File: config.mk
export PLATFORM = asap7
export DESIGN_NAME = set_mode_ctrl
export DESIGN_NICKNAME = d
export VERILOG_FILES = /design/src/rtl/set_mode_ctrl.sv
export SDC_FILE = /design/constraint.sdc
export NUM_CORES = 1
export LEC_CHECK = 0
export BUFFER_PORTS_ARGS = -buffer_cell BUFx2_ASAP7_75t_R
export CORE_AREA = 1 1 6.2 6.4
export CORNER = TC
export CTS_BUF_LIST = BUFx2_ASAP7_75t_R BUFx4_ASAP7_75t_R BUFx8_ASAP7_75t_R
export DETAILED_ROUTE_END_ITERATION = 16
export DIE_AREA = 0 0 7.2 7.4
export PLACE_DENSITY = 0.61
export SLEW_MARGIN = 20
export SYNTH_ARGS = -nofsm -noshare
export SYNTH_HDL_FRONTEND = slang
export SYNTH_SLANG_ARGS = --single-unit
File: constraint.sdc
# times in ps, capacitances in fF
create_clock -name clk -period 240 [get_ports clk]
set_clock_uncertainty 10 [all_clocks]
set_input_delay 48 -clock clk [delete_from_list [all_inputs] [get_ports clk]]
set_output_delay 48 -clock clk [all_outputs]
set_load 5 [all_outputs]
File: src/rtl/set_mode_ctrl.sv
// Set-mode controller: turns Mode/Adv buttons into set-level and advance-pulse controls.
// Optional macro SET_MODE_CTRL_AUTO_REPEAT_EN enables Adv auto-repeat while held.
module set_mode_ctrl #(
  parameter int HOLD_DLY = 4,
  parameter int REP_PER  = 2,
  parameter int TMO      = 30
) (
  input  logic       clk,
  input  logic       rst,
  input  logic       mode_btn,
  input  logic       adv_btn,
  output logic       Timeset,
  output logic       Alarmset,
  output logic       Minadv,
  output logic       Hrsadv,
  output logic       Dayadv,
  output logic       Dateadv,
  output logic       Monthadv,
  output logic [2:0] mode_state
);

  localparam int IW = $clog2(TMO) + 1;
  localparam bit CFG_OK = (HOLD_DLY >= 2) && (REP_PER >= 1) && (TMO >= 2);

  typedef enum logic [2:0] {
    RUN       = 3'd0,
    SET_MIN   = 3'd1,
    SET_HRS   = 3'd2,
    SET_DAY   = 3'd3,
    SET_DATE  = 3'd4,
    SET_MONTH = 3'd5,
    ALM_MIN   = 3'd6,
    ALM_HRS   = 3'd7
  } state_t;

  state_t          state_q, state_d;
  logic            mode_prev_q, adv_prev_q;
  logic [IW-1:0]   idle_q, idle_d;
  logic            timeset_q, timeset_d;
  logic            alarmset_q, alarmset_d;
  logic [4:0]      advp_q, advp_d;   // {month, date, day, hrs, min}

  logic            mode_edge_s, adv_edge_s, set_state_s, state_chg_s, fire_s;

`ifdef SET_MODE_CTRL_AUTO_REPEAT_EN
  localparam int HW = $clog2(HOLD_DLY) + 1;
  localparam int RW = $clog2(REP_PER) + 1;
  logic [HW-1:0]   hold_q, hold_d;
  logic [RW-1:0]   rep_q, rep_d;
`endif

  always_comb begin
    mode_edge_s = mode_btn & ~mode_prev_q;
    adv_edge_s  = adv_btn & ~adv_prev_q;
    set_state_s = (state_q != RUN);
    state_d     = state_q;
    idle_d      = idle_q;

    if (mode_edge_s || adv_edge_s || adv_btn) begin
      idle_d = '0;
    end else if (set_state_s) begin
      if (idle_q >= IW'(TMO - 1)) begin
        idle_d = '0;
      end else begin
        idle_d = idle_q + 1'b1;
      end
    end else begin
      idle_d = '0;
    end

    if (mode_edge_s) begin
      state_d = state_t'(state_q + 3'd1);
    end else if (set_state_s && !adv_btn && (idle_q >= IW'(TMO - 1))) begin
      state_d = RUN;
    end else begin
      state_d = state_q;
    end

    state_chg_s = (state_d != state_q);
    fire_s      = 1'b0;

`ifdef SET_MODE_CTRL_AUTO_REPEAT_EN
    hold_d = hold_q;
    rep_d  = rep_q;
    // hold_q != 0 marks an accepted press still held in the state it was taken in
    if (!adv_btn || state_chg_s) begin
      hold_d = '0;
      rep_d  = '0;
    end else if (adv_edge_s && set_state_s) begin
      hold_d = HW'(1);
      rep_d  = '0;
      fire_s = 1'b1;
    end else if (hold_q != '0) begin
      if (hold_q < HW'(HOLD_DLY)) begin
        hold_d = hold_q + 1'b1;
      end else if ((rep_q == '0) || (rep_q >= RW'(REP_PER))) begin
        fire_s = 1'b1;
        rep_d  = RW'(1);
      end else begin
        rep_d = rep_q + 1'b1;
      end
    end else begin
      hold_d = '0;
      rep_d  = '0;
    end
`else
    if (adv_edge_s && set_state_s && !state_chg_s) begin
      fire_s = 1'b1;
    end else begin
      fire_s = 1'b0;
    end
`endif

    timeset_d  = (state_d >= SET_MIN) && (state_d <= SET_MONTH);
    alarmset_d = (state_d >= ALM_MIN);

    advp_d = 5'b00000;
    if (fire_s && CFG_OK) begin
      case (state_q)
        SET_MIN, ALM_MIN: advp_d = 5'b00001;
        SET_HRS, ALM_HRS: advp_d = 5'b00010;
        SET_DAY:          advp_d = 5'b00100;
        SET_DATE:         advp_d = 5'b01000;
        SET_MONTH:        advp_d = 5'b10000;
        default:          advp_d = 5'b00000;
      endcase
    end else begin
      advp_d = 5'b00000;
    end
  end

  // Buttons held through reset must be released before they count as edges.
  always_ff @(posedge clk) begin
    if (rst) begin
      state_q     <= RUN;
      mode_prev_q <= 1'b1;
      adv_prev_q  <= 1'b1;
      idle_q      <= '0;
      timeset_q   <= 1'b0;
      alarmset_q  <= 1'b0;
      advp_q      <= 5'b00000;
    end else begin
      state_q     <= state_d;
      mode_prev_q <= mode_btn;
      adv_prev_q  <= adv_btn;
      idle_q      <= idle_d;
      timeset_q   <= timeset_d;
      alarmset_q  <= alarmset_d;
      advp_q      <= advp_d;
    end
  end

`ifdef SET_MODE_CTRL_AUTO_REPEAT_EN
  always_ff @(posedge clk) begin
    if (rst) begin
      hold_q <= '0;
      rep_q  <= '0;
    end else begin
      hold_q <= hold_d;
      rep_q  <= rep_d;
    end
  end
`endif

  assign mode_state = state_q;
  assign Timeset    = timeset_q;
  assign Alarmset   = alarmset_q;
  assign Minadv     = advp_q[0];
  assign Hrsadv     = advp_q[1];
  assign Dayadv     = advp_q[2];
  assign Dateadv    = advp_q[3];
  assign Monthadv   = advp_q[4];

endmodule

; ---- Word level (Yosys, flattened, before mapping)
; Cells that the tools add are included.
[op_classes]
n_lt_le_gt_ge = 4
n_bitwise = 6
eq_ne = 8
mux = 4
add_sub_neg = 2
reduce_logical = 14
[ops]
columns = op, n
row1 = 5-bit case mux with 5 select lines, 1
row2 = 3-bit == test (second input constant), 4
row3 = 6-bit by 1-bit adder with 6-bit output (second input constant), 1
row4 = 3-bit by 2-bit == test with 1-bit output (second input constant), 2
row5 = 6-bit by 5-bit greater-or-equal comparator with 1-bit output (second input constant), 1
row6 = 3-bit two-way mux, 2
row7 = 2-bit OR reduction, 3
row8 = 1-bit logical AND, 5
row9 = 1-bit inverter, 4
row10 = 4-bit OR reduction, 1
row11 = 3-bit by 1-bit adder with 3-bit output (second input constant), 1
row12 = 3-bit by 1-bit == test with 1-bit output (second input constant), 1
row13 = 3-bit by 1-bit greater-or-equal comparator with 1-bit output (second input constant), 1
row14 = 3-bit greater-or-equal comparator (second input constant), 1
row15 = 3-bit less-or-equal comparator (second input constant), 1
row16 = 3-bit != test, 1
row17 = 3-bit nonzero test, 1
row18 = 1-bit AND, 2
row19 = 1-bit zero test, 2
row20 = 1-bit logical OR, 2
row21 = 1-bit two-way mux, 1
[word_totals]
word_cells = 45
regBits = 18
in_bits = 4
output_inout_bits = 10

; ---- Logic depth before layout (Yosys ltp)
; Gate-level depths: netlist of the first run.
[depth]
depth_word = 11
depth_mapped = 5
depth_no_buf = 4

; ---- Least setup slack after synthesis of the first run
; Ideal clock, no wire load.
[synth_timing]
path_kind = flip-flop to flip-flop
start = register state_q[2], in the netlist mode_state[2]
end = register advp_q[3]
period_less_slack_ps = 232.1
setup_time_ps = 20.5
required_time_ps = 209.5
setup_slack_ps = 7.9
path_stages_with_launch = 5
n_path_buf = 0
arrival_time_ps = 201.6
path_cell_list = DFFHQNx1 > INVx3 > OR3x2 > AND5x2 > AND4x2
[synth_between]
elab_chain_len = 11
[synth_rtl]
columns = element, line_no
row1 = start: declaration, 36  ; state_t state_q, state_d;
row2 = start signal: assignment, 143  ; state_q <= state_d;
row3 = "parallel branches: the longest is 11 deep, another holds 3-bit by 1-bit adder with 3-bit output", n/a
row4 = end signal: assignment, 149  ; advp_q <= advp_d;
row5 = end: declaration, 41  ; logic [4:0] advp_q, advp_d;
; Several ways; the timed one is not identified.
; A chain may end at the register's enable or synchronous reset.

; ---- Final worst setup path of the first run
[layout_timing]
start = register state_q[1], in the netlist mode_state[1]
end = output port mode_state[1]
[layout_rtl]
columns = element, line_no
row1 = end: declaration, 19  ; output logic [2:0] mode_state
; No word-level cell between the ends.

==> results.cfg, run 1 <==
[timing]
min_period_ps = 225
rsz0062_at_grt = false
period_share = 0.936
slew_headroom = 0.814
max_freq_mhz = 4450
slew_viol_final = 0
hold_ws_ps = 15.6
final.setup.tns_ps = 0
setup_viol = 0
layout_setup_ws_ps = 15.4
tightestPinTransition_ps = 59.4
finalHoldViolations = 0

[global_route]
grt_max_degree = 11
grtUsageTotal = 0.0409
grt.overflow.total = 0
grt_pass1_wl_um = 271
grt_pass1_vias = 697

[clock_network]
numCtsBuffers = 3
cts_tree = built
clk_latency_ps = 45
cts_resized = 0
clkSinkCount = 18
path_clk_slew_ps = 32
clockBufferDepth = 2
postCtsSetupRepairBufs = 0
htree_levels = 1
clock-root-buffer = BUFx2
ctsHoldBuffers = 0

[finish]
nets = 103
final_common_cell = DFFHQNx1
finish.utilization = 0.528
mostFrequentLayoutCells = DFFHQNx1 (18), BUFx2 (16), INVx1 (10), OA21x2 (10), AND3x1 (7)
antenna_cells = 0
design_area_um2 = 13.9
layout-drive-gt1-share = 0.541
syn_to_final_growth_pct = 21.1
fillerInstances = 140

[detailed_routing]
wire_per_inst_um = 1.17
dr.pass1.iters = 2
wl_m3_um = 76
wl_m2_um = 61
vias = 698
dr.first_iter.drc_count = 28
wl_um = 159
ant_nets = 0
wl_m4_um = 11
drc = 0
viasPerCell = 5.13

[status]
status = finished, final reports clean

[worst_hold_path]
min_path_type = in -> reg
holdPathEnd = mode_prev_q
hold_start = rst
worstHoldPathCells = 2

[pwr]
p_leak_nw = 13.3
power_density_mw_per_mm2 = 11200
ir_worst_vdd_mv = 4.97

[yosys]
synth_cell_types = 23
ys_seq_elements = 18
synth.largest_area_cell = DFFHQNx1
seq_area_frac_synth = 0.457
netlist.area_leader.share = 0.457
synth_cells = 80
avgSynthCellArea_um2 = 0.143
synth_area_leaders = DFFHQNx1 (46%), OA21x2 (8.9%), AND3x1 (5.3%)
syn_area_um2 = 11.5
ys_warn_count = 1
syn_nets = 84

[setup_path]
rr_startpoint = mode_state[0]
reg2regPathDepth = 5
cp.arrival_ps = 167
reg2reg_slack_ps = 17
r2r-end = Alarmset
worstPathRequired_ps = 182
end_kind = output pin
startpoint_type = flip-flop
crit_path_max_fanout = 4
path_class = reg -> out

[placement]
place_hpwl_um = 128
placed_area_um2 = 13.5
numPortBuffers = 13
dp_slack_ps = 16.7
gp_congestion = 0.468

[floorplan]
io_pins = 14
core_um2 = 26.3
rows = 19
fp.dieW_um = 7.20
die_h_um = 7.40
initial_core_util = 0.436
dieArea_um2 = 53.3

[job]
cap_violations = 0
## area by class of cell
class                   count  area (um^2)  share of cell area
flip-flops and latches     18         5.25               0.378
well taps                  38         1.11              0.0797
repair buffers             16         1.21              0.0871
inverters                  13        0.773              0.0556
tie cells                   1       0.0437             0.00315
clock buffers               4        0.394              0.0283
multi-input cells          46         5.12               0.368
## cells in the mapped netlist
library cell	count
OR2x2	4
TIELOx1	1
OA31x2	1
AND2x2	5
DFFHQNx1	18
OR3x1	1
NOR2x1	2
AND4x2	2
OA21x2	10
INVx1	10
INVx6	1
INVx8	1
OAI21x1	2
BUFx6f	2
OA211x2	2
OR3x2	1
NAND2x1	2
AND5x2	2
XOR2x2	2
AND3x1	7
INVx3	1
AO21x1	2
XNOR2x2	1
## how the worst max path moves through the flow
stage | startpoint | endpoint | slack (ps)
after floorplan | mode_state[2] | advp_q[3] | 8
after global placement | mode_state[1] | advp_q[3] | 16
after detailed placement | mode_state[0] | Alarmset | 17
after CTS | mode_state[1] | mode_state[1] | 14
after global routing | mode_state[2] | mode_state[2] | 10
final | mode_state[1] | mode_state[1] | 15
## sequential cells by signal, indices dropped and copies added (netlist names)
signal	flops
idle_q	6
advp_q	5
mode_state	3
Alarmset	1
Timeset	1
adv_prev_q	1
mode_prev_q	1
## metrics by stage
stage,instances,total power [W]
final,136,0.000156
after global routing,136,0.000160
after CTS,136,0.000157
after detailed placement,132,0.000105
after global placement,132,0.000105
after floorplan,80,0.000103
## logic make-up (layout without fill, tap and decap cells)
| family | Yosys count | after routing | share of synthesized area |
|---|---|---|---|
| other | 1 | 1 | 0.00381 |
| flip-flops | 18 | 18 | 0.457 |
| AO/OA/AOI/OAI | 17 | 17 | 0.164 |
| AND/OR/NAND/NOR | 26 | 26 | 0.240 |
| XOR/XNOR | 3 | 3 | 0.0419 |
| buffers and inverters | 15 | 33 | 0.0928 |
## power by group
group | switching [W] | internal (W) | leakage (nW)
Clock | 0.0000276 | 0.0000268 | 0.443
Sequential | 0.00000112 | 0.0000891 | 3.97
Combinational | 0.00000606 | 0.00000523 | 8.89
Total | 0.0000348 | 0.000121 | 13.3
## critical path: stages (launching register included)
cell and delay (ps):
DFFHQNx1 77, INVx6 15, BUFx2 29
## layer usage
layer	vias up	global-route usage	part of all wire
M7	-	0	0
M6	0	0	0
M5	0	0.0251	0.063
M4	11	0.0160	0.069
M3	29	0.0838	0.48
M2	361	0.0763	0.38
M1	297	-	-
Note: power is estimated with default switching activity, not from simulation.
==> run 2: changes to the inputs <==
Settings changed: CORE_AREA 1 1 6.2 6.4 to 0.5 0.5 5.7 5.9, DIE_AREA 0 0 7.2 7.4 to 0 0 6.2 6.4.
==> results.cfg, run 2 (synthesis results as in run 1) <==
[floorplan]
die_h_um = 6.40
core_um2 = 26.3
dieArea_um2 = 39.7
rows = 19
initial_core_util = 0.436
io_pins = 14
fp.dieW_um = 6.20

[timing]
layout_setup_ws_ps = 13.1
period_share = 0.945
rsz0062_at_grt = false
slew_headroom = 0.805
max_freq_mhz = 4410
slew_viol_final = 0
final.setup.tns_ps = 0
setup_viol = 0
finalHoldViolations = 0
min_period_ps = 227
tightestPinTransition_ps = 62.4

[detailed_routing]
wl_m4_um = 8
wl_m2_um = 59
ant_nets = 0
dr.pass1.iters = 3
top_layer = M5
wl_um = 156
wire_per_inst_um = 1.16
viasPerCell = 5.27
dr.first_iter.drc_count = 10
drc = 0
vias = 711
wl_m3_um = 82

[clock_network]
clockBufferDepth = 2
clk_latency_ps = 44
clkSinkCount = 18
clock-root-buffer = BUFx2
cts_resized = 0
ctsHoldBuffers = 0
cts_tree = built
htree_levels = 1
path_clk_slew_ps = 30
numCtsBuffers = 3
postCtsSetupRepairBufs = 0

[pwr]
finalPower_w = 0.000140
power_density_mw_per_mm2 = 10200
ir_worst_vdd_mv = 5.01
p_leak_nw = 13.1

[worst_hold_path]
min_path_type = in -> reg

[placement]
numPortBuffers = 13
gp_congestion = 0.473
dp_cells = 132
dp_slack_ps = 15.6
place_hpwl_um = 124

[finish]
largest_register_ff_count = 6
layout.cells.non_filler = 135
regMostFlops = idle_q
layout-drive-gt1-share = 0.536
final_common_cell = DFFHQNx1
antenna_cells = 0
nets = 103
syn_to_final_growth_pct = 19.6
mostFrequentLayoutCells = DFFHQNx1 (18), BUFx2 (16), INVx1 (10), OA21x2 (10), AND3x1 (7)

[global_route]
grtUsageTotal = 0.0541
grt_max_degree = 10
grt.overflow.total = 0
grt_pass1_wl_um = 265
grt_pass1_vias = 677

[setup_path]
crit_path_max_fanout = 5
slowest_delay_ps = 79
worstPathRequired_ps = 262
worst_path_max_delay_cell = DFFHQNx1
end_kind = flip-flop
path_class = reg -> reg
cp.arrival_ps = 249
startpoint_type = flip-flop
path_cells = INVx6, OR3x2, AND5x2, AND4x2

[job]
cap_violations = 0

[status]
status = finished, final reports clean
run 2: cell count changes in the layout (fill, tap and decap cells not counted):
cell / delta
BUFx8: -1
run 2: layer usage:
layer | vias up | track usage
M1 | 296 | -
M2 | 382 | 0.108
M3 | 21 | 0.114
M4 | 12 | 0.0182
M5 | 0 | 0.0228
M6 | 0 | 0
M7 | - | 0
run 2: stage by stage:
| stage | area (um^2) | utilization | hold WS (ps) |
|---|---|---|---|
| 6_report | 13.7 | 0.521 | 17.2 |
| 5_1_grt | 13.7 | 0.521 | 15.6 |
| 4_1_cts | 13.7 | 0.521 | 16.9 |
| 3_5_place_dp | 13.5 | 0.513 | 59.0 |
| 3_3_place_gp | 13.5 | 0.513 | 58.0 |
| 2_1_floorplan | 11.5 | - | 48.1 |
run 2: worst paths after layout:
kind	from	end	slack, ps	cells after the start
worst max-delay path	mode_state[1]	advp_q[3]	13	4
worst min-delay path	rst	mode_prev_q	17	2
worst max register to register	mode_state[1]	advp_q[3]	13	4
worst min register to register	idle_q[3]	idle_q[3]	58	2
run 2: area by class of cell:
class | count | area (um^2)
Inverter | 13 | 0.773
Timing Repair Buffer | 16 | 1.21
Clock buffer | 3 | 0.219
Tap cell | 38 | 1.11
Tie cell | 1 | 0.0437
Multi-Input combinational cell | 46 | 5.12
Fill cell | 150 | 12.6
Sequential cell | 18 | 5.25
run 2: power breakdown:
group          internal [W]  switching (W)   total, W
clock             0.0000131      0.0000254  0.0000385
combinational    0.00000523     0.00000611  0.0000113
sequential        0.0000892     0.00000113  0.0000903
total              0.000107      0.0000327   0.000140
run 2: worst max-delay path, delay by kind of cell (launching register included):
kind | cells | cell delay (ps)
DFF | 1 | 79
and+or+nand+nor | 3 | 109
buffers and inverters | 1 | 15
